This run uses the ASAP7 PDK with modified .lib files. The gates' delay, capacitance and power values were changed, so the results differ from those of the original ASAP7. The other PDK files (.lef, .gds, wire RC) are unchanged.

`src/rtl/ili9341_parallel_8bit_rx.sv`:
```
// Receiver for the ILI9341 8080-style 8-bit write bus. It synchronises the pins,
// decodes commands and parameters, and turns RAMWR data into (x, y, r, g, b)
// pixels that walk the current CASET/PASET window.
module ili9341_parallel_8bit_rx #(
  parameter int WIDTH       = 320,
  parameter int HEIGHT      = 240,
  parameter int SYNC_STAGES = 2
) (
  input  logic       clk,
  input  logic       reset,
  input  logic       lcd_rst_n,
  input  logic       lcd_cs_n,
  input  logic       lcd_rs,
  input  logic       lcd_wr_n,
  input  logic       lcd_rd_n,
  input  logic [7:0] lcd_d,
  output logic       cmd_valid,
  output logic [7:0] cmd_code,
  output logic       pix_valid,
  output logic [8:0] pix_x,
  output logic [8:0] pix_y,
  output logic [7:0] pix_r,
  output logic [7:0] pix_g,
  output logic [7:0] pix_b,
  output logic       frame_done
);

  typedef enum logic [2:0] {
    CTX_IDLE, CTX_CASET, CTX_PASET, CTX_COLMOD, CTX_RAMWR, CTX_OTHER
  } ctx_e;

  localparam logic [15:0] W_LIM      = 16'(WIDTH);
  localparam logic [15:0] H_LIM      = 16'(HEIGHT);
  localparam logic [15:0] EC_RST     = 16'(WIDTH - 1);
  localparam logic [15:0] EP_RST     = 16'(HEIGHT - 1);
  localparam logic [7:0]  COLMOD_RST = 8'h66;
  // Bus bundle {rst_n, cs_n, rs, wr_n, d[7:0]}; idle = deasserted strobes.
  localparam logic [11:0] BUS_IDLE   = 12'hD00;

  // Reads are not supported; the strobe is accepted and deliberately ignored.
  logic unused_rd;
  assign unused_rd = lcd_rd_n;

  logic [SYNC_STAGES-1:0][11:0] bus_sync_q;
  logic        wr_prev_q, cs_prev_q;
  logic [11:0] bus_s;
  logic        rst_n_s, cs_n_s, rs_s, wr_n_s;
  logic [7:0]  d_s;
  logic        byte_ev, cs_rise, is_cmd, is_data;

  ctx_e        ctx_q;
  logic        cmd_valid_q, pix_valid_q, frame_done_q;
  logic [7:0]  cmd_code_q, pix_r_q, pix_g_q, pix_b_q;
  logic [8:0]  pix_x_q, pix_y_q;
  logic [15:0] sc_q, ec_q, sp_q, ep_q, cur_x_q, cur_y_q;
  logic [7:0]  colmod_q, b0_q, b1_q;
  logic [23:0] par_q;
  logic [2:0]  pidx_q;
  logic [1:0]  phase_q;

  logic        mode16, pix_done, in_range, last_d, soft_rst, swrst;
  logic [7:0]  pix_r_d, pix_g_d, pix_b_d;
  logic [15:0] nx_x_d, nx_y_d;
  logic [4:0]  r5, b5;
  logic [5:0]  g6;

  assign bus_s   = bus_sync_q[SYNC_STAGES-1];
  assign rst_n_s = bus_s[11];
  assign cs_n_s  = bus_s[10];
  assign rs_s    = bus_s[9];
  assign wr_n_s  = bus_s[8];
  assign d_s     = bus_s[7:0];
  // D and RS come from the same stage as WR, so they line up with the edge.
  assign byte_ev = wr_n_s & ~wr_prev_q & ~cs_n_s;
  assign cs_rise = cs_n_s & ~cs_prev_q;
  assign is_cmd  = byte_ev & ~rs_s;
  assign is_data = byte_ev & rs_s;

  assign r5 = b0_q[7:3];
  assign g6 = {b0_q[2:0], d_s[7:5]};
  assign b5 = d_s[4:0];

  // Synchroniser chain on every bus pin plus edge-detect history of WR and CS.
  always_ff @(posedge clk) begin
    // NOTE: clocked state uses <= so every flop samples the pre-edge values.
    if (reset) begin
      bus_sync_q <= {SYNC_STAGES{BUS_IDLE}};
      wr_prev_q  <= 1'b1;
      cs_prev_q  <= 1'b1;
    end else begin
      bus_sync_q <= {bus_sync_q[SYNC_STAGES-2:0],
                     {lcd_rst_n, lcd_cs_n, lcd_rs, lcd_wr_n, lcd_d}};
      wr_prev_q  <= wr_n_s;
      cs_prev_q  <= cs_n_s;
    end
  end

  // Pixel colour expansion, pixel-complete detect and window cursor advance.
  always_comb begin
    // NOTE: every output gets a value before any branch, so no latch is inferred.
    mode16  = (colmod_q == 8'h55);
    pix_r_d = {b0_q[7:2], b0_q[7:6]};
    pix_g_d = {b1_q[7:2], b1_q[7:6]};
    pix_b_d = {d_s[7:2], d_s[7:6]};
    if (mode16) begin
      pix_r_d = {r5, r5[4:2]};
      pix_g_d = {g6, g6[5:4]};
      pix_b_d = {b5, b5[4:2]};
    end
    pix_done = is_data && (ctx_q == CTX_RAMWR) &&
               (phase_q == (mode16 ? 2'd1 : 2'd2));
    in_range = (cur_x_q < W_LIM) && (cur_y_q < H_LIM);
    nx_x_d   = cur_x_q + 16'd1;
    nx_y_d   = cur_y_q;
    last_d   = 1'b0;
    if (cur_x_q == ec_q) begin
      nx_x_d = sc_q;
      if (cur_y_q == ep_q) begin
        nx_y_d = sp_q;
        last_d = 1'b1;
      end else begin
        nx_y_d = cur_y_q + 16'd1;
      end
    end
    swrst    = is_cmd && (d_s == 8'h01) && !reset && rst_n_s;
    soft_rst = reset || !rst_n_s || swrst;
  end

  // Context FSM, parameter capture, pixel assembly and registered outputs.
  always_ff @(posedge clk) begin
    if (soft_rst) begin
      ctx_q        <= CTX_IDLE;
      cmd_valid_q  <= swrst;
      cmd_code_q   <= swrst ? 8'h01 : 8'h00;
      pix_valid_q  <= 1'b0;
      frame_done_q <= 1'b0;
      pix_x_q      <= '0;
      pix_y_q      <= '0;
      pix_r_q      <= '0;
      pix_g_q      <= '0;
      pix_b_q      <= '0;
      sc_q         <= '0;
      ec_q         <= EC_RST;
      sp_q         <= '0;
      ep_q         <= EP_RST;
      colmod_q     <= COLMOD_RST;
      cur_x_q      <= '0;
      cur_y_q      <= '0;
      b0_q         <= '0;
      b1_q         <= '0;
      par_q        <= '0;
      pidx_q       <= '0;
      phase_q      <= '0;
    end else begin
      cmd_valid_q  <= 1'b0;
      pix_valid_q  <= 1'b0;
      frame_done_q <= 1'b0;
      if (is_cmd) begin
        cmd_valid_q <= 1'b1;
        cmd_code_q  <= d_s;
        pidx_q      <= '0;
        phase_q     <= '0;
        case (d_s)
          8'h2A:   ctx_q <= CTX_CASET;
          8'h2B:   ctx_q <= CTX_PASET;
          8'h3A:   ctx_q <= CTX_COLMOD;
          8'h2C: begin
            ctx_q   <= CTX_RAMWR;
            cur_x_q <= sc_q;
            cur_y_q <= sp_q;
          end
          8'h3C:   ctx_q <= CTX_RAMWR;
          default: ctx_q <= CTX_OTHER;
        endcase
      end else if (is_data) begin
        case (ctx_q)
          CTX_CASET, CTX_PASET: begin
            if (pidx_q != 3'd4) pidx_q <= pidx_q + 3'd1;
            case (pidx_q)
              3'd0: par_q[23:16] <= d_s;
              3'd1: par_q[15:8]  <= d_s;
              3'd2: par_q[7:0]   <= d_s;
              3'd3: begin
                // Start and end commit together on the fourth byte only.
                if (ctx_q == CTX_CASET) begin
                  sc_q <= par_q[23:8];
                  ec_q <= {par_q[7:0], d_s};
                end else begin
                  sp_q <= par_q[23:8];
                  ep_q <= {par_q[7:0], d_s};
                end
              end
              default: ;
            endcase
          end
          CTX_COLMOD: begin
            if (pidx_q == 3'd0) colmod_q <= d_s;
            if (pidx_q != 3'd4) pidx_q <= pidx_q + 3'd1;
          end
          CTX_RAMWR: begin
            if (pix_done) begin
              phase_q      <= '0;
              pix_x_q      <= cur_x_q[8:0];
              pix_y_q      <= cur_y_q[8:0];
              pix_r_q      <= pix_r_d;
              pix_g_q      <= pix_g_d;
              pix_b_q      <= pix_b_d;
              pix_valid_q  <= in_range;
              frame_done_q <= last_d;
              cur_x_q      <= nx_x_d;
              cur_y_q      <= nx_y_d;
            end else begin
              phase_q <= phase_q + 2'd1;
              if (phase_q == 2'd0) b0_q <= d_s;
              else                 b1_q <= d_s;
            end
          end
          default: ;
        endcase
      end
      // Deselecting the chip abandons any partially received pixel.
      if (cs_rise) phase_q <= '0;
    end
  end

  assign cmd_valid  = cmd_valid_q;
  assign cmd_code   = cmd_code_q;
  assign pix_valid  = pix_valid_q;
  assign pix_x      = pix_x_q;
  assign pix_y      = pix_y_q;
  assign pix_r      = pix_r_q;
  assign pix_g      = pix_g_q;
  assign pix_b      = pix_b_q;
  assign frame_done = frame_done_q;

endmodule
```
`config.mk`:
```
export PLATFORM = asap7
export DESIGN_NAME = ili9341_parallel_8bit_rx
export DESIGN_NICKNAME = d
export VERILOG_FILES = /design/src/rtl/ili9341_parallel_8bit_rx.sv
export SDC_FILE = /design/constraint.sdc
export NUM_CORES = 1
export LEC_CHECK = 0
export BUFFER_PORTS_ARGS = -buffer_cell BUFx2_ASAP7_75t_R
export CAP_MARGIN = 10
export CORE_UTILIZATION = 60
export CORNER = TC
export CTS_BUF_LIST = BUFx2_ASAP7_75t_R
export CTS_CLUSTER_DIAMETER = 20
export DETAILED_ROUTE_END_ITERATION = 10
export GPL_ROUTABILITY_DRIVEN = 0
export GPL_TIMING_DRIVEN = 0
export MAX_ROUTING_LAYER = M5
export PLACE_DENSITY = 0.81
export SKIP_LAST_GASP = 1
export SLEW_MARGIN = 20
export SYNTH_ARGS = -nofsm -noshare
export SYNTH_HDL_FRONTEND = slang
export SYNTH_SLANG_ARGS = --single-unit
export TC_NLDM_LIB_FILES = /design/modified/asap7sc7p5t_AO_RVT_TT_nldm_211120.lib /design/modified/asap7sc7p5t_INVBUF_RVT_TT_nldm_220122.lib /design/modified/asap7sc7p5t_OA_RVT_TT_nldm_211120.lib /design/modified/asap7sc7p5t_SIMPLE_RVT_TT_nldm_211120.lib /design/modified/asap7sc7p5t_SEQ_RVT_TT_nldm_220123.lib
```
`constraint.sdc`:
```
# times in ps, capacitances in fF
create_clock -name clk -period 940 [get_ports clk]
set_clock_uncertainty 15 [all_clocks]
set_input_delay 47 -clock clk [delete_from_list [all_inputs] [get_ports clk]]
set_output_delay 47 -clock clk [all_outputs]
set_load 2 [all_outputs]
```
`asap7_excerpts/config.mk`:
```
# From asap7/config.mk (excerpt)
# A value set with ?= is a default, which the design's own settings replace.
export DONT_USE_CELLS          = *x1p*_ASAP7* *xp*_ASAP7*
export DONT_USE_CELLS          += SDF* ICG*
export PLACE_DENSITY ?= 0.60
export MIN_ROUTING_LAYER       ?= M2
export MIN_CLK_ROUTING_LAYER   ?= M4
export MAX_ROUTING_LAYER       ?= M7
```
`asap7_excerpts/tech.lef`:
```
# From asap7/lef/asap7_tech_1x_201209.lef (excerpt)
LAYER M1
  TYPE ROUTING ;
  DIRECTION VERTICAL ;
  PITCH 0.036 ;
  WIDTH 0.018 ;
END M1
LAYER M2
  TYPE ROUTING ;
  DIRECTION HORIZONTAL ;
  WIDTH 0.018 ;
  PITCH 0.045 0.036 ;
END M2
LAYER M3
  TYPE ROUTING ;
  DIRECTION VERTICAL ;
  PITCH 0.036 ;
  WIDTH 0.018 ;
END M3
LAYER M4
  TYPE ROUTING ;
  DIRECTION HORIZONTAL ;
  PITCH 0.048 ;
  WIDTH 0.024 ;
END M4
LAYER M5
  TYPE ROUTING ;
  DIRECTION VERTICAL ;
  PITCH 0.048 ;
  WIDTH 0.024 ;
END M5
LAYER M6
  TYPE ROUTING ;
  DIRECTION HORIZONTAL ;
  PITCH 0.064 ;
  WIDTH 0.032 ;
END M6
LAYER M7
  TYPE ROUTING ;
  DIRECTION VERTICAL ;
  PITCH 0.064 ;
  WIDTH 0.032 ;
  TYPE ROUTING ;
  DIRECTION VERTICAL ;
END M7
# From asap7/lef/asap7sc7p5t_28_R_1x_220121a.lef (excerpt)
SITE asap7sc7p5t
  CLASS CORE ;
  SIZE 0.054 BY 0.270 ;
END asap7sc7p5t
```
`asap7_excerpts/setRC.tcl`:
```
# From asap7/setRC.tcl (excerpt)
# Resistance in kohm and capacitance in fF, per um of wire. Final timing uses extracted values instead.
set_layer_rc -layer M2 -resistance 4.62311E-02 -capacitance 1.84542E-01
set_layer_rc -layer M3 -resistance 3.63251E-02 -capacitance 1.53955E-01
set_layer_rc -layer M4 -resistance 2.03083E-02 -capacitance 1.89434E-01
set_layer_rc -layer M5 -resistance 1.93005E-02 -capacitance 1.71593E-01
set_layer_rc -layer M6 -resistance 1.18619E-02 -capacitance 1.76146E-01
set_layer_rc -layer M7 -resistance 1.25311E-02 -capacitance 1.47030E-01
set_wire_rc -signal -resistance 3.23151E-02 -capacitance 1.73323E-01
set_wire_rc -clock -resistance 5.13971E-02 -capacitance 1.44549E-01
```
`asap7_excerpts/modified/cells.lib`:
```
/* Modified .lib (not the original ASAP7 values) */
/* An excerpt, not the whole library; the values are the modified ones that the flow read. It holds,
   for a selection of cell families, the type with the most instances after synthesis of the first
   run. It also covers part of the worst setup path after layout of the first run. Some of that
   path's arcs have their delay table, with only the index points near the path's slews and loads.
   Of an arc's conditions, only those that set its delay on the path are kept. The other tables are
   samples, cut to their first index points. All files have the units and conditions of the first.
   Everything else is left out. */
/* /design/modified/asap7sc7p5t_AO_RVT_TT_nldm_211120.lib (modified) */
library (asap7sc7p5t_AO_RVT_TT_nldm_211120) {
  delay_model : table_lookup;
  capacitive_load_unit (1,ff);
  leakage_power_unit : "1pW";
  time_unit : "1ps";
  voltage_unit : "1V";
  input_threshold_pct_fall : 50;
  input_threshold_pct_rise : 50;
  nom_voltage : 0.7;
  output_threshold_pct_fall : 50;
  output_threshold_pct_rise : 50;
  slew_lower_threshold_pct_fall : 10;
  slew_lower_threshold_pct_rise : 10;
  slew_upper_threshold_pct_fall : 90;
  slew_upper_threshold_pct_rise : 90;
  lu_table_template (delay_template_7x7_x1) {
    variable_1 : input_net_transition;
    variable_2 : total_output_net_capacitance;
  }
  cell (AO21x1_ASAP7_75t_R) {
    area : 0.08748;
    leakage_power () {
      value : 305.759;
    }
    pin (Y) {
      direction : output;
      function : "(A1 * A2) + (B)";
    }
    pin (A1) {
      direction : input;
      capacitance : 0.478181;
    }
    pin (A2) {
      direction : input;
      capacitance : 0.490217;
    }
    pin (B) {
      direction : input;
      capacitance : 0.490834;
    }
  }
  cell (AOI21x1_ASAP7_75t_R) {
    area : 0.11664;
    pin (Y) {
      direction : output;
      function : "(!A1 * !B) + (!A2 * !B)";
      timing () {
        related_pin : "B";
        timing_sense : negative_unate;
        timing_type : combinational;
        when : "(A1 * !A2)";
        cell_fall (delay_template_7x7_x1) {
          index_1 ("40, 80");
          index_2 ("2.88, 5.76");
          values ( \
            "22.4642, 30.8221", \
            "30.1798, 41.4064" \
          );
        }
      }
    }
    pin (A1) {
      direction : input;
      capacitance : 0.956767;
    }
    pin (A2) {
      direction : input;
      capacitance : 0.828429;
    }
    pin (B) {
      direction : input;
      capacitance : 0.975558;
    }
  }
}
/* /design/modified/asap7sc7p5t_INVBUF_RVT_TT_nldm_220122.lib (modified) */
library (asap7sc7p5t_INVBUF_RVT_TT_nldm_211120) {
  lu_table_template (delay_template_7x7_x1) {
    variable_1 : input_net_transition;
    variable_2 : total_output_net_capacitance;
  }
  cell (BUFx2_ASAP7_75t_R) {
    area : 0.0729;
    leakage_power () {
      value : 298.773;
    }
    pin (Y) {
      direction : output;
      function : "A";
      timing () {
        related_pin : "A";
        timing_sense : positive_unate;
        timing_type : combinational;
        cell_rise (delay_template_7x7_x1) {
          index_1 ("10, 20");
          index_2 ("1.44, 2.88");
          values ( \
            "19.6957, 23.1122", \
            "23.096, 26.5356" \
          );
        }
      }
    }
    pin (A) {
      direction : input;
      capacitance : 0.678534;
    }
  }
  cell (INVx1_ASAP7_75t_R) {
    area : 0.04374;
    leakage_power () {
      value : 113.573;
    }
    pin (Y) {
      direction : output;
      function : "!A";
      timing () {
        related_pin : "A";
        timing_sense : negative_unate;
        timing_type : combinational;
        cell_rise (delay_template_7x7_x1) {
          index_1 ("40, 80, 160");
          index_2 ("5.76, 11.52, 23.04");
          values ( \
            "43.5585, 68.1392, 117.5", \
            "59.2084, 84.969, 134.103", \
            "81.5002, 115.649, 167.868" \
          );
        }
      }
    }
    pin (A) {
      direction : input;
      capacitance : 0.663323;
    }
  }
}
/* /design/modified/asap7sc7p5t_OA_RVT_TT_nldm_211120.lib (modified) */
library (asap7sc7p5t_OA_RVT_TT_nldm_211120) {
  lu_table_template (delay_template_7x7_x1) {
    variable_1 : input_net_transition;
    variable_2 : total_output_net_capacitance;
  }
  power_lut_template (power_template_7x7_x1) {
    variable_1 : input_transition_time;
    variable_2 : total_output_net_capacitance;
  }
  cell (OA211x2_ASAP7_75t_R) {
    area : 0.11664;
    leakage_power () {
      value : 283.618;
    }
    pin (Y) {
      direction : output;
      function : "(A1 * B * C) + (A2 * B * C)";
      timing () {
        related_pin : "A1";
        timing_sense : positive_unate;
        timing_type : combinational;
        cell_rise (delay_template_7x7_x1) {
          index_1 ("5, 10");
          index_2 ("1.44, 2.88, 5.76");
          values ( \
            "32.822, 38.0454, 46.7665", \
            "34.5799, 39.81, 48.5207" \
          );
        }
      }
      internal_power () {
        related_pin : "C";
        when : "(!A1 * A2 * B)";
        rise_power (power_template_7x7_x1) {
          index_1 ("5, 10");
          index_2 ("1.44, 2.88");
          values ( \
            "0.1861, 0.192213", \
            "0.184151, 0.190401" \
          );
        }
      }
    }
    pin (A1) {
      direction : input;
      capacitance : 0.536901;
    }
    pin (A2) {
      direction : input;
      capacitance : 0.568599;
    }
    pin (B) {
      direction : input;
      capacitance : 0.433193;
    }
    pin (C) {
      direction : input;
      capacitance : 0.444899;
    }
  }
}
/* /design/modified/asap7sc7p5t_SIMPLE_RVT_TT_nldm_211120.lib (modified) */
library (asap7sc7p5t_SIMPLE_RVT_TT_nldm_211120) {
  lu_table_template (delay_template_7x7_x1) {
    variable_1 : input_net_transition;
    variable_2 : total_output_net_capacitance;
  }
  power_lut_template (power_template_7x7_x1) {
    variable_1 : input_transition_time;
    variable_2 : total_output_net_capacitance;
  }
  cell (AND3x1_ASAP7_75t_R) {
    area : 0.08748;
    leakage_power () {
      value : 230.74;
    }
    pin (Y) {
      direction : output;
      function : "(A * B * C)";
      timing () {
        related_pin : "C";
        timing_sense : positive_unate;
        timing_type : combinational;
        cell_rise (delay_template_7x7_x1) {
          index_1 ("10, 20");
          index_2 ("0.72, 1.44, 2.88, 5.76");
          values ( \
            "22.3416, 25.7846, 31.7288, 42.5979", \
            "23.9529, 27.3868, 33.3167, 44.1801" \
          );
        }
      }
    }
    pin (A) {
      direction : input;
      capacitance : 0.62514;
    }
    pin (B) {
      direction : input;
      capacitance : 0.586196;
    }
    pin (C) {
      direction : input;
      capacitance : 0.585427;
    }
  }
  cell (NAND2x1_ASAP7_75t_R) {
    area : 0.08748;
    leakage_power () {
      value : 143.24;
    }
    pin (Y) {
      direction : output;
      function : "(!A) + (!B)";
      timing () {
        related_pin : "A";
        timing_sense : negative_unate;
        timing_type : combinational;
        cell_rise (delay_template_7x7_x1) {
          index_1 ("5, 10, 20");
          index_2 ("0.72, 1.44");
          values ( \
            "10.3771, 13.3413", \
            "12.0925, 15.154", \
            "15.7507, 18.7545" \
          );
        }
      }
      internal_power () {
        related_pin : "B";
        rise_power (power_template_7x7_x1) {
          index_1 ("5, 10, 20");
          index_2 ("0.72, 1.44");
          values ( \
            "0.327683, 0.340718", \
            "0.314791, 0.325004", \
            "0.302038, 0.309809" \
          );
        }
      }
    }
    pin (A) {
      direction : input;
      capacitance : 0.940674;
    }
    pin (B) {
      direction : input;
      capacitance : 0.940814;
    }
  }
  cell (NOR2x1_ASAP7_75t_R) {
    area : 0.08748;
    leakage_power () {
      value : 154.278;
    }
    pin (Y) {
      direction : output;
      function : "(!A * !B)";
      timing () {
        related_pin : "B";
        timing_sense : negative_unate;
        timing_type : combinational;
        cell_rise (delay_template_7x7_x1) {
          index_1 ("20, 40");
          index_2 ("1.44, 2.88, 5.76");
          values ( \
            "11.3941, 15.5686, 23.6856", \
            "14.698, 20.0596, 28.4021" \
          );
        }
      }
    }
    pin (A) {
      direction : input;
      capacitance : 0.971319;
    }
    pin (B) {
      direction : input;
      capacitance : 0.986665;
    }
  }
  cell (OR2x2_ASAP7_75t_R) {
    area : 0.08748;
    leakage_power () {
      value : 253.814;
    }
    pin (Y) {
      direction : output;
      function : "(A) + (B)";
      timing () {
        related_pin : "A";
        timing_sense : positive_unate;
        timing_type : combinational;
        cell_rise (delay_template_7x7_x1) {
          index_1 ("5, 10");
          index_2 ("1.44, 2.88, 5.76");
          values ( \
            "16.6342, 19.6673, 25.0932", \
            "18.2203, 21.2677, 26.6961" \
          );
        }
      }
    }
    pin (A) {
      direction : input;
      capacitance : 0.516851;
    }
    pin (B) {
      direction : input;
      capacitance : 0.531179;
    }
  }
  cell (XOR2x2_ASAP7_75t_R) {
    area : 0.16038;
    leakage_power () {
      value : 595.845;
    }
    pin (Y) {
      direction : output;
      function : "(A * !B) + (!A * B)";
      timing () {
        related_pin : "A";
        timing_sense : positive_unate;
        timing_type : combinational;
        when : "!B";
        cell_rise (delay_template_7x7_x1) {
          index_1 ("5, 10, 20");
          index_2 ("1.44, 2.88, 5.76");
          values ( \
            "15.9022, 18.5991, 23.2212", \
            "16.7349, 19.43, 24.052", \
            "18.279, 20.9615, 25.5675" \
          );
        }
      }
    }
    pin (A) {
      direction : input;
      capacitance : 1.105;
    }
    pin (B) {
      direction : input;
      capacitance : 1.16644;
    }
  }
}
/* /design/modified/asap7sc7p5t_SEQ_RVT_TT_nldm_220123.lib (modified) */
library (asap7sc7p5t_SEQ_RVT_TT_nldm_220123) {
  lu_table_template (delay_template_7x7) {
    variable_1 : input_net_transition;
    variable_2 : total_output_net_capacitance;
  }
  power_lut_template (passive_power_template_7x1) {
    variable_1 : input_transition_time;
  }
  cell (DFFHQNx1_ASAP7_75t_R) {
    area : 0.2916;
    leakage_power () {
      value : 608.803;
    }
    pin (QN) {
      direction : output;
      function : "IQN";
      timing () {
        related_pin : "CLK";
        timing_sense : non_unate;
        timing_type : rising_edge;
        cell_fall (delay_template_7x7) {
          index_1 ("20, 40");
          index_2 ("5.76, 11.52, 23.04");
          values ( \
            "93.9524, 119.332, 166.273", \
            "100.877, 126.275, 173.204" \
          );
        }
      }
    }
    pin (CLK) {
      direction : input;
      capacitance : 0.512715;
      internal_power () {
        when : "(!D * !QN)";
        fall_power (passive_power_template_7x1) {
          index_1 ("5, 10");
          values ( \
            "0.791895, 0.787159" \
          );
        }
      }
    }
    pin (D) {
      direction : input;
      capacitance : 0.603528;
    }
    ff (IQN,IQNN) {
      clocked_on : "CLK";
      next_state : "!D";
    }
  }
}
```
Results with the modified .lib:
* Word-level counts from Yosys, hierarchy flattened *
Index checks and enable logic that the tools add are counted.

word-level totals
  register bits after elaboration = 231
  bits of input ports = 15
  output and inout port bits = 53

operators by class
  reductions and logical operators = 37
  order comparisons = 2
  muxes and demuxes = 25
  eq/ne operators = 19
  add/sub/neg operators = 4
  bitwise gates (word level) = 16

operators with widths
  operator                                                               count
  16-bit two-way mux                                                     13
  8-bit by 6-bit == test with 1-bit output, second input constant        5
  16-bit by 1-bit adder with 16-bit output, second input constant        2
  16-bit == test                                                         2
  8-bit two-way mux                                                      4
  5-bit AND reduction                                                    5
  4-bit AND reduction                                                    6
  16-bit by 8-bit < comparator with 1-bit output, second input constant  1
  16-bit by 9-bit < comparator with 1-bit output, second input constant  1
  3-bit by 2-bit == test with 1-bit output, second input constant        4
  3-bit one-hot mux with 4 select lines                                  1
  1-bit NOT                                                              11
  2-bit nonzero test                                                     5
  8-bit by 1-bit == test with 1-bit output, second input constant        1
  8-bit by 7-bit == test with 1-bit output, second input constant        1
  3-bit by 1-bit == test with 1-bit output, second input constant        2
  1-bit logical AND                                                      6
  2-bit OR reduction                                                     3
  3-bit OR reduction                                                     2
  6-bit OR reduction                                                     1
  1-bit bitwise AND                                                      5
  5-bit OR reduction                                                     1
  1-bit two-way mux                                                      4
  2-bit two-way mux                                                      2
  other kinds (13)                                                       15

* Depth between registers and ports, before layout *
Gate-level depths: netlist of the first run.

  depth after elaboration = 10
  depth in mapped cells = 11

* Worst setup path after synthesis of the first run *
OpenSTA, ideal clock, no wires.

  path type = register to register
  start = register cur_x_q[2]
  end = register cur_x_q[15]
  clock period less this slack = 410.2 ps
  path buffers = 1
  path slack = 529.8 ps
  data required time = 907.2 ps
  arrival time = 377.4 ps
  cell stages (with the launch flop) = 9
  cells stage by stage = DFFHQNx1 -> OR5x1 -> OR4x1 -> OR4x1 -> OR4x1 -> OR5x1 -> OAI21x1 -> AO32x1 -> BUFx3

on the way
  longest elaborated chain between the ends = 6
  elaborated cells on any way between the ends = 7

ends and longest elaborated chain
  item                                                                               RTL line  RTL
  start: declaration                                                                 55        logic [15:0] sc_q, ec_q, sp_q, ep_q, cur_x_q, cur_y_q;
  start signal: assignment                                                           169       cur_x_q <= sc_q;
  start signal: assignment                                                           210       cur_x_q <= nx_x_d;
  16-bit by 1-bit adder with 16-bit output / 16-bit == test (equally long branches)  113, 116
  16-bit two-way mux *                                                               116       if (cur_x_q == ec_q) begin
  16-bit two-way mux *                                                               201       if (pix_done) begin
  16-bit two-way mux *                                                               176       case (ctx_q)
  16-bit two-way mux *                                                               175       end else if (is_data) begin
  16-bit two-way mux *                                                               158       if (is_cmd) begin

Mark *: on every way between the ends. The rest lies on a longest branch, timed or not. The select of a mux whose other input is x is not followed.
A chain may end at the register's enable or synchronous reset.

* Final worst setup path of the first run *
  start = register bus_sync_q (netlist bit bus_s[2])
  end = register cur_y_q[15]

on the way
  longest elaborated chain between the ends = 5
  elaborated cells on any way between the ends = 8

ends and longest elaborated chain
  item                                                                              RTL line  RTL
  start: declaration                                                                44        logic [SYNC_STAGES-1:0][11:0] bus_sync_q;
  start signal: assignment                                                          87        bus_sync_q <= {SYNC_STAGES{BUS_IDLE}};
  start signal: assignment                                                          91        bus_sync_q <= {bus_sync_q[SYNC_STAGES-2:0],
  branches (longest 5 deep; another with 8-bit by 6-bit == test with 1-bit output)  --
  end signal: assignment                                                            170       cur_y_q <= sp_q;
  end signal: assignment                                                            211       cur_y_q <= nx_y_d;
  end: declaration                                                                  55

Parallel ways; which one is timed is not known.

* The excerpt's cells in the synthesized netlist of the first run *
cells by type
  cell type         count  area (um^2)
  DFFHQNx1          227    66.193
  NAND2x1           161    14.084
  INVx1             152    6.648
  OA211x2           150    17.496
  BUFx2             97     7.071
  AO21x1            76     6.648
  OR2x2             40     3.499
  XOR2x2            34     5.453
  AND3x1            34     2.974
  NOR2x1            33     2.887
  AOI21x1           10     1.166
  other types (16)  146    16.315
  all cells         1160   150.436

* Slew, load and delay along the final worst setup path of the first run *
With extracted wires. A load is pins plus wire; the timer also models wire resistance, so a delay can differ from the table's value at that load.

start of the path
  path type = register to register
  clock arrival at the launching flip-flop = 101.4 ps

arc by arc
  cell type  arc        edges         input wire delay (ps)  input transition (ps)  load (fF)  cell delay (ps)
  DFFHQNx1   CLK to QN  rise to fall  0.0                    28.6                   7.63       104.1
  INVx1      A to Y     fall to rise  2.1                    84.5                   8.03       70.4
  AND4x1     A to Y     rise to rise  0.6                    95.1                   0.66       40.6
  AND3x1     C to Y     rise to rise  0.0                    14.2                   1.43       26.3
  AND3x1     C to Y     rise to rise  0.1                    18.5                   5.06       40.4
  AOI21x1    B to Y     rise to fall  1.2                    48.7                   5.40       31.1
  BUFx2      A to Y     fall to fall  1.7                    43.9                   7.88       44.3
  NOR2x1     B to Y     fall to rise  1.5                    34.9                   4.81       23.9
  AO32x1     B1 to Y    rise to rise  1.1                    40.2                   0.93       33.2
  BUFx2      A to Y     rise to rise  0.1                    15.6                   0.70       19.8

at the end point
  arrival time = 544.3 ps
  data required time = 1009.8 ps
  path slack = 465.5 ps

Results with the modified .lib:
==> metrics.md, run 1 <==
| Metric | Value |
|---|---|
| M2 usage | `0.2983` |
| Mapped Nets | `between 1000 and 1500` |
| WL/cell | `2.358 um` |
| Setup TNS | `0 ps` |
| R2R Setup Slk | `465 ps` |
| Max-slew violations | `0` |
| M3 usage | `0.2595` |
| Row cnt | `58` |
| DP Wirelength | `2.444 mm` |
| Port Buffers | `66` |
| Die area | `318.1 um2` |
| First-pass GRT wire length | `just over 5 mm` |
| Clock sink total | `227` |
| Reg2Reg Launch Point | `bus_s[2]` |
| Most Crowded Layer GR | `M2` |
| FF+latch count, synth | `227` |
| Max_slew headroom | `0.6535` |
| Fmax | `2107 MHz` |
| Area share of the largest cell type after synthesis | `0.4400` |
| Synth unique cells | `27` |
| Growth of design area from synthesis to finish | `10.36%` |
| Hold WC Path Type | `in2reg` |
| DR iter-0 viols | `420` |
| Min Hold Slack | `9.258 ps` |
| Crit-path max FO | `10` |
| Gate Count Post-Synth | `1160` |
| Core Area | `246.9 um2` |
| Syn avg cell area | `around 0.13 um2` |
| Worst reg2reg path depth | `9` |
| M4 GRT Util | `0.02496` |
| RSZ-0062 raised after global routing | `no` |
| Initial Utilization | `0.6092` |
| Post-synthesis sequential area ratio | `0.4400` |
| N_diodes | `0` |
| Share of cells above drive strength 1 | `0.3953` |
| Finished Core Util | `0.6724` |
| Worst Hold End | `bus_sync_q[7]` |
| CP Class | `reg2reg` |
| Nets | `1330` |
| Hold_sp | `lcd_d[7]` |
| CTS tree | `built` |
| Total CTS buffers | `35` |
| # IOs | `68` |
| GR Util All Layers | `0.1639` |
| Period utilisation layout | `0.5048` |
| Hold Crit Depth | `6` |
| Post-route ant nets | `0` |
| Clock-pin slew on the worst setup and hold paths | `32 ps` |
| Most frequent cells in the layout | `BUFx2, DFFHQNx1, INVx1` |
| Setup bufs post-CTS | `0` |
| Ys async rst share | `0` |
| Worst setup SP type | `flip-flop` |
| Post-cts sizing count | `0` |
| DRC | `0` |
| FF-to-FF End | `cur_y_q[15]` |
| GRT overflow | `0` |
| # hold bufs at CTS | `52` |
| Most used DFF post-synth | `DFFHQNx1` |
| Slew of the pin with the lowest slew margin | `110.9 ps` |
| First drt pass iteration count | `5` |
| Status | `finished, final reports clean` |
| PD cells | `3488 nW/um2` |
| Max H-tree Level | `2` |
| Final setup violation count | `0` |
| Largest net degree at the start of global routing | `11` |
| Pleak | `between 300 and 400 nW` |
| Post-Syn Area | `about 150 um2` |
| Peak VDD IR | `roughly 1.6 mV` |
| Critical Path End Type | `flip-flop` |
| Vias in the first global route | `9815` |
| Die height | `between 15 and 20 um` |
| Ys Warns | `1` |
| WP data required | `1010 ps` |
| Final Hold Fails | `0` |
| Clock root cell | `BUFx2` |
| WP data arrival | `544 ps` |
| Maximum clock path buffer count | `3` |
| Via/cell ratio | `7.602` |
| Post-synth top area cell | `DFFHQNx1` |
| MaxCap Viol Count | `0` |
| Ranking of synthesized cells by area | `DFFHQNx1, OA211x2, NAND2x1` |
| WL final | `3.417 mm` |
| Final min period | `474.5 ps` |
| Via count | `11020` |
| Die X | `17.83 um` |
| Worst-Skew Late Latency | `approximately 110 ps` |
| Commonest non-fill, non-tap cell in the layout | `BUFx2` |
cell families (layout without fill, tap and decap cells):
group | after synthesis | count (layout) | synth area share
buffers and inverters | 250 | 423 | 0.09178
AOI/OAI and AO/OA | 297 | 297 | 0.2186
xor gates and xnor gates | 38 | 38 | 0.04051
and+or+nand+nor | 348 | 348 | 0.2091
DFF | 227 | 227 | 0.4400
registers in the layout (all words and copies together), names as in the netlist, 8 cells and up:
| name | flops |
|---|---|
| ep_q | 16 |
| bus_s | 12 |
| sc_q | 16 |
| sp_q | 16 |
| cmd_code | 8 |
| cur_y_q | 16 |
| pix_y | 9 |
| b0_q | 8 |
| colmod_q | 8 |
| pix_r | 8 |
| pix_x | 9 |
| par_q | 24 |
| ec_q | 16 |
| bus_sync_q | 12 |
| cur_x_q | 16 |
| pix_b | 8 |
synthesized netlist by cell type, drive strengths merged, types with 8 or more instances:
library cell  count
OA211           150
OR4              12
NAND2           161
AND4             14
BUF              98
OR2              40
OR5              12
AO32             18
XOR2             34
OR3              12
INV             152
AND2             22
OAI21             8
DFFHQN          227
AOI21            10
OA21             17
AO21             76
AND3             34
NOR2             33
stage by stage:
stage               std cells  total power, W  area [um2]  setup slack, ps
global route             1449       0.0005886       166.0            453.3
detailed placement       1342       0.0004270       158.6            479.7
global placement         1342       0.0004269       158.6            480.0
floorplan                1160       0.0004223       150.4            529.8
CTS                      1449       0.0005774       166.0            469.9
finish                   1449       0.0005791       166.0            465.5
critical path, cell delays in order (launching register included):
cell,delay (ps)
DFFHQNx1,104
INVx1,70
AND4x1,41
AND3x1,26
AND3x1,40
AOI21x1,31
BUFx2,44
NOR2x1,24
AO32x1,33
BUFx2,20
layout make-up:
class	instances	area, um2
Clock buffer	37	2.697
Buffer	98	7.159
Timing Repair Buffer	118	8.602
Sequential cell	227	66.19
Inverter	152	6.648
Multi-Input combinational cell	683	70.44
Fill cell	1229	80.90
Clock inverter	18	0.9040
Tap cell	116	3.383
power by group:
part / internal, W / leakage, nW / total [W] / switching [W]
logic: 0.00000905 / 232 / 0.0000209 / 0.0000116
registers: 0.000393 / 131 / 0.000394 / 0.00000114
clock network: 0.0000572 / 7.00 / 0.000164 / 0.000107
how the worst max path moves through the flow:
stage,startpoint,to,slack [ps],depth (start not counted)
floorplan,cur_x_q[2],cur_x_q[15],530,8
global placement,bus_s[2],cur_y_q[15],480,9
detailed placement,bus_s[2],cur_y_q[15],480,9
CTS,bus_s[2],cur_y_q[15],470,9
global route,bus_s[2],cur_y_q[15],453,9
finish,bus_s[2],cur_y_q[15],465,9
per-layer routing:
layer,part of all wire,vias up,wire length (um)
M7,0,-,0
M6,0,0,0
M5,0.031,0,107
M4,0.11,121,385
M3,0.49,830,1683
M2,0.36,5849,1241
M1,-,4216,-
Note: power is estimated with default switching activity, not from simulation.
==> run 2: changes to the inputs <==
Clock period 940 ps to 440 ps, I/O delays scaled along.
Results with the modified .lib:
==> metrics.md, run 2 (synthesis gave the netlist of run 1 again) <==
| Metric | Value |
|---|---|
| CTS tree | `built` |
| Internal Pwr Total | `between 0.0009 and 0.001 W` |
| Pleak | `~380 nW` |
| Flop pwr share | `0.677` |
| Fin area | `approximately 170 um2` |
| Port Buffers | `66` |
| Critical Path End Type | `flip-flop` |
| First-pass GRT wire length | `5.235 mm` |
| WL/cell | `2.366 um` |
| Maximum clock path buffer count | `3` |
| WP buf/inv | `3` |
| RSZ-0062 raised after global routing | `no` |
| Period utilisation layout | `0.9949` |
| Growth of design area from synthesis to finish | `12.00%` |
| PD cells | `7370 nW/um2` |
| Via count | `11240` |
| Share of cells above drive strength 1 | `0.4138` |
| Max_slew headroom | `0.6538` |
| N_diodes | `0` |
| Core Area | `246.9 um2` |
| Most frequent cells in the layout | `BUFx2, DFFHQNx1, NAND2x1, INVx1, OA211x2` |
| Post-route ant nets | `0` |
| DRC | `0` |
| Status | `finished, final reports clean` |
| Fmax | `between 2000 and 2500 MHz` |
| Clock sink total | `227` |
| Slew of the pin with the lowest slew margin | `roughly 110 ps` |
| Nets | `1360` |
| Initial Utilization | `0.6092` |
| Crit-path max FO | `10` |
| Hold WC Path Type | `in2reg` |
| Switching fraction of total power | `0.2077` |
| Worst setup SP type | `flip-flop` |
| # IOs | `68` |
| Final Hold Fails | `0` |
| Max H-tree Level | `2` |
| Sequence of cells on the critical path | `XOR2x2 > OR4x1 > OR5x1 > OA21x2 > INVx1 > BUFx3 > AO21x1 > AO32x1 > BUFx2` |
| WP data arrival | `507 ps` |
| Fillers | `1235` |
| Peak VDD IR | `3.494 mV` |
| Min Hold Slack | `around 9 ps` |
| Max stage delay cell, worst path | `DFFHQNx1` |
| Final min period | `between 400 and 500 ps` |
| MaxCap Viol Count | `0` |
| CP Class | `reg2reg` |
| Slowest cell delay on critical path | `109 ps` |
| Final setup violation count | `0` |
| WP data required | `509 ps` |
| Die area | `around 320 um2` |
| Biggest register | `par_q` |
| Largest net degree at the start of global routing | `11` |
| Via/cell ratio | `7.600` |
| Clock root cell | `BUFx2` |
| Vias in the first global route | `9952` |
| Crit path max-delay family | `flip-flops` |
| P_sw | `0.0002579 W` |
| Row cnt | `58` |
| Commonest non-fill, non-tap cell in the layout | `BUFx2` |
| GRT overflow | `0` |
| Clock-pin slew on the worst setup and hold paths | `30 ps` |
| DP Wirelength | `2.444 mm` |
| Worst-Skew Late Latency | `between 100 and 150 ps` |
| Die X | `17.83 um` |
| First drt pass iteration count | `5` |
| GR Util All Layers | `0.1673` |
| Die height | `17.83 um` |
| Max reg flops | `24` |
| Max-slew violations | `0` |
| Area of placed instances | `between 150 and 200 um2` |
| Clk network pwr share | `0.283` |
| Combinational power share | `0.039` |
| Finished Core Util | `0.6823` |
| DR iter-0 viols | `327` |
| Total CTS buffers | `35` |
| WL final | `3.500 mm` |
-- run 2: power groups by stage --
| stage | combinational (W) | clock [W] | sequential, W |
|---|---|---|---|
| after floorplan | 0.0000238 | 0 | 0.000878 |
| after global placement | 0.0000333 | 0 | 0.000878 |
| after detailed placement | 0.0000334 | 0 | 0.000878 |
| after CTS | 0.0000465 | 0.000349 | 0.000841 |
| after global routing | 0.0000503 | 0.000371 | 0.000841 |
| final | 0.0000489 | 0.000352 | 0.000841 |
-- run 2: through the flow --
stage	setup slack, ps	TNS, ps	total power [W]	cells
final	2.230	0	0.001242	1479
after global placement	-19.96	-178.4	0.0009117	1342
after global routing	1.208	0	0.001263	1479
after detailed placement	-20.25	-171.0	0.0009118	1342
after CTS	-0.1243	-0.1243	0.001236	1469
after floorplan	29.77	0	0.0009018	1160
-- run 2: final timing paths --
| path | to | slack [ps] | cells past startpoint | from |
|---|---|---|---|---|
| worst max-delay path | cur_y_q[2] | 2 | 9 | cur_y_q[6] |
| worst min-delay path | bus_sync_q[2] | 9 | 7 | lcd_d[2] |
| worst max register to register | cur_y_q[2] | 2 | 9 | cur_y_q[6] |
| worst min register to register | bus_s[1] | 34 | 1 | bus_sync_q[1] |
-- run 2: cell type report --
type | instances | area, um2 | share of cell area
multi-input cells | 683 | 70.44 | 0.4181
flip-flops and latches | 227 | 66.27 | 0.3933
repair buffers | 148 | 10.94 | 0.06490
plain buffers | 98 | 7.188 | 0.04266
inverters | 152 | 6.678 | 0.03963
well taps | 116 | 3.383 | 0.02008
clock buffers | 37 | 2.697 | 0.01601
clock inverters | 18 | 0.9040 | 0.005365
-- run 2: what timing repair did --
action | 4_1_cts | 5_1_grt
setup buffers | 2 | 8
hold endpoints to repair | 41 | 2
resized for setup | 5 | 4
pin swaps | 0 | 1
hold buffers | 70 | 2
endpoints found under the setup margin | 30 | 12
-- run 2: metal layers --
metal  routed length [um]  GRT usage
M7                      0          -
M6                      0          -
M5                    113    0.03096
M4                    399    0.02581
M3                   1739     0.2665
M2                   1247     0.3015
-- run 2: worst register-to-register path: cells and delay by family, from the launching register on --
kind / cells / stage delay, ps
DFF: 1 / 109
AOI/OAI and AO/OA: 3 / 101
buffers and inverters: 3 / 89
and+or+nand+nor: 2 / 72
xor gates and xnor gates: 1 / 34
==> run 3: changes to the inputs <==
Clock period 440 ps to 530 ps, I/O delays scaled along.
Results with the modified .lib:
==> metrics.md, run 3 (synthesis gave the netlist of run 1 again) <==
| Metric | Value |
|---|---|
| Crit path max-delay family | `buffers and inverters` |
| Most frequent cells in the layout | `BUFx2, DFFHQNx1, INVx1` |
| Nets | `1344` |
| Die height | `17.83 um` |
| Growth of design area from synthesis to finish | `11.04%` |
| WL M4 | `~380 um` |
| CP Class | `reg2reg` |
| Peak VDD IR | `between 2 and 3 mV` |
| Worst setup SP type | `flip-flop` |
| WP buf/inv | `3` |
| Critical Path End Type | `flip-flop` |
| Final Hold Fails | `0` |
| Pre-CTS WS | `69.75 ps` |
| Clk network pwr share | `0.283` |
| Commonest non-fill, non-tap cell in the layout | `BUFx2` |
| Final worst setup slack | `58.76 ps` |
| DP Wirelength | `2.444 mm` |
| WP data required | `600 ps` |
| Hold_sp | `lcd_d[6]` |
| Pleak | `373.1 nW` |
| GRT overflow | `0` |
| Post-cts sizing count | `0` |
| GR Util All Layers | `0.1661` |
| Fmax | `between 2000 and 2500 MHz` |
| Cell count after placement | `1342` |
| R2R Setup Slk | `59 ps` |
| Row cnt | `58` |
| Max stage delay cell, worst path | `DFFHQNx1` |
| Via/cell ratio | `7.576` |
| PD cells | `6158 nW/um2` |
| M3 WL post-DR | `1.709 mm` |
| Crit-path max FO | `10` |
| DRC | `0` |
| WL/cell | `roughly 2.4 um` |
| Final setup violation count | `0` |
| Maximum clock path buffer count | `3` |
| Reg area | `66.19 um2` |
| DR iter-0 viols | `386` |
| Internal Pwr Total | `between 0.0008 and 0.0009 W` |
| Status | `finished, final reports clean` |
| Max H-tree Level | `2` |
| Crit. Startpoint | `bus_s[2]` |
| Die X | `around 18 um` |
| Core Area | `246.9 um2` |
| Clock-pin slew on the worst setup and hold paths | `33 ps` |
| # hold bufs at CTS | `66` |
| Die area | `318.1 um2` |
| Setup TNS | `0 ps` |
| Max reg flops | `24` |
| Total power | `0.001029 W` |
| Fillers | `1225` |
| Multi-input logic area | `about 70 um2` |
| Combinational power share | `0.038` |
| Port Buffers | `66` |
| Final min period | `471.2 ps` |
| Vias in the first global route | `between 9000 and 10000` |
| Sequence of cells on the critical path | `INVx1 > AND4x1 > AND3x1 > AND3x1 > AOI21x1 > BUFx2 > NOR2x1 > AO32x1 > BUFx2` |
| P_sw | `0.0002129 W` |
| First-pass GRT wire length | `5.208 mm` |
| Clock sink total | `227` |
| Wire length on M2 | `1.251 mm` |
| Via count | `11080` |
| Largest net degree at the start of global routing | `11` |
| # IOs | `68` |
| N_diodes | `0` |
| CTS tree | `built` |
| WL final | `3.458 mm` |
| Slowest cell delay on critical path | `104 ps` |
| Total CTS buffers | `35` |
| MaxCap Viol Count | `0` |
| First drt pass iteration count | `4` |
| Slew of the pin with the lowest slew margin | `~110 ps` |
| Period utilisation layout | `0.8891` |
| Max_slew headroom | `0.6479` |
| Flop pwr share | `0.679` |
| Initial Utilization | `0.6092` |
| Max-slew violations | `0` |
| Biggest register | `par_q` |
| Clock root cell | `BUFx2` |
| Worst-Skew Late Latency | `105 ps` |
| WP data arrival | `between 500 and 600 ps` |
| Hold WC Path Type | `in2reg` |
| Post-Layout Cell Count | `1463` |
| Post-route ant nets | `0` |
| Setup bufs post-CTS | `0` |
| Share of cells above drive strength 1 | `0.4016` |
| Reg2Reg Launch Point | `bus_s[2]` |
| RSZ-0062 raised after global routing | `no` |
| Switching fraction of total power | `0.2070` |
[run 3: cell types whose count changed in the layout (fill, tap and decap cells not counted), sizes merged]
cell,previous run,this run
BUF,283,267
[run 3: final cells by class]
| type | count | share of cell area |
|---|---|---|
| Timing Repair Buffer | 132 | 0.05761 |
| Multi-Input combinational cell | 683 | 0.4217 |
| Tap cell | 116 | 0.02025 |
| Buffer | 98 | 0.04286 |
| Inverter | 152 | 0.03980 |
| Clock buffer | 37 | 0.01615 |
| Clock inverter | 18 | 0.005412 |
| Sequential cell | 227 | 0.3963 |
[run 3: per-stage QoR]
stage	hold slack [ps]	util	area, um2
after global placement	31.27	0.6424	158.6
after detailed placement	31.44	0.6424	158.6
final	8.844	0.6765	167.0
after global routing	2.229	0.6765	167.0
after CTS	3.305	0.6765	167.0
after floorplan	14.17	-	150.4
[run 3: path summary, 6_finish.rpt]
kind                    to  cells after the start
max            cur_y_q[15]                      9
min          bus_sync_q[6]                      7
max reg2reg    cur_y_q[15]                      9
min reg2reg       bus_s[3]                      1
[run 3: worst min-delay path, delay by kind of cell]
family                 cells  cell delay, ps
AND/OR/NAND/NOR            1              17
buffers and inverters      6             107
[run 3: layer usage]
layer	up-vias	share of wire	GRT usage
M7	-	0	-
M6	0	0	-
M3	847	0.49	0.2649
M2	5877	0.36	0.2988
M1	4244	-	-
M4	116	0.11	0.02544
M5	0	0.033	0.03108
[run 3: power groups by stage]
stage | sequential, W | combinational [W] | clock, W
floorplan | 0.000729 | 0.0000198 | 0
global placement | 0.000729 | 0.0000276 | 0
detailed placement | 0.000729 | 0.0000278 | 0
CTS | 0.000698 | 0.0000379 | 0.000289
global route | 0.000698 | 0.0000401 | 0.000308
finish | 0.000698 | 0.0000390 | 0.000291
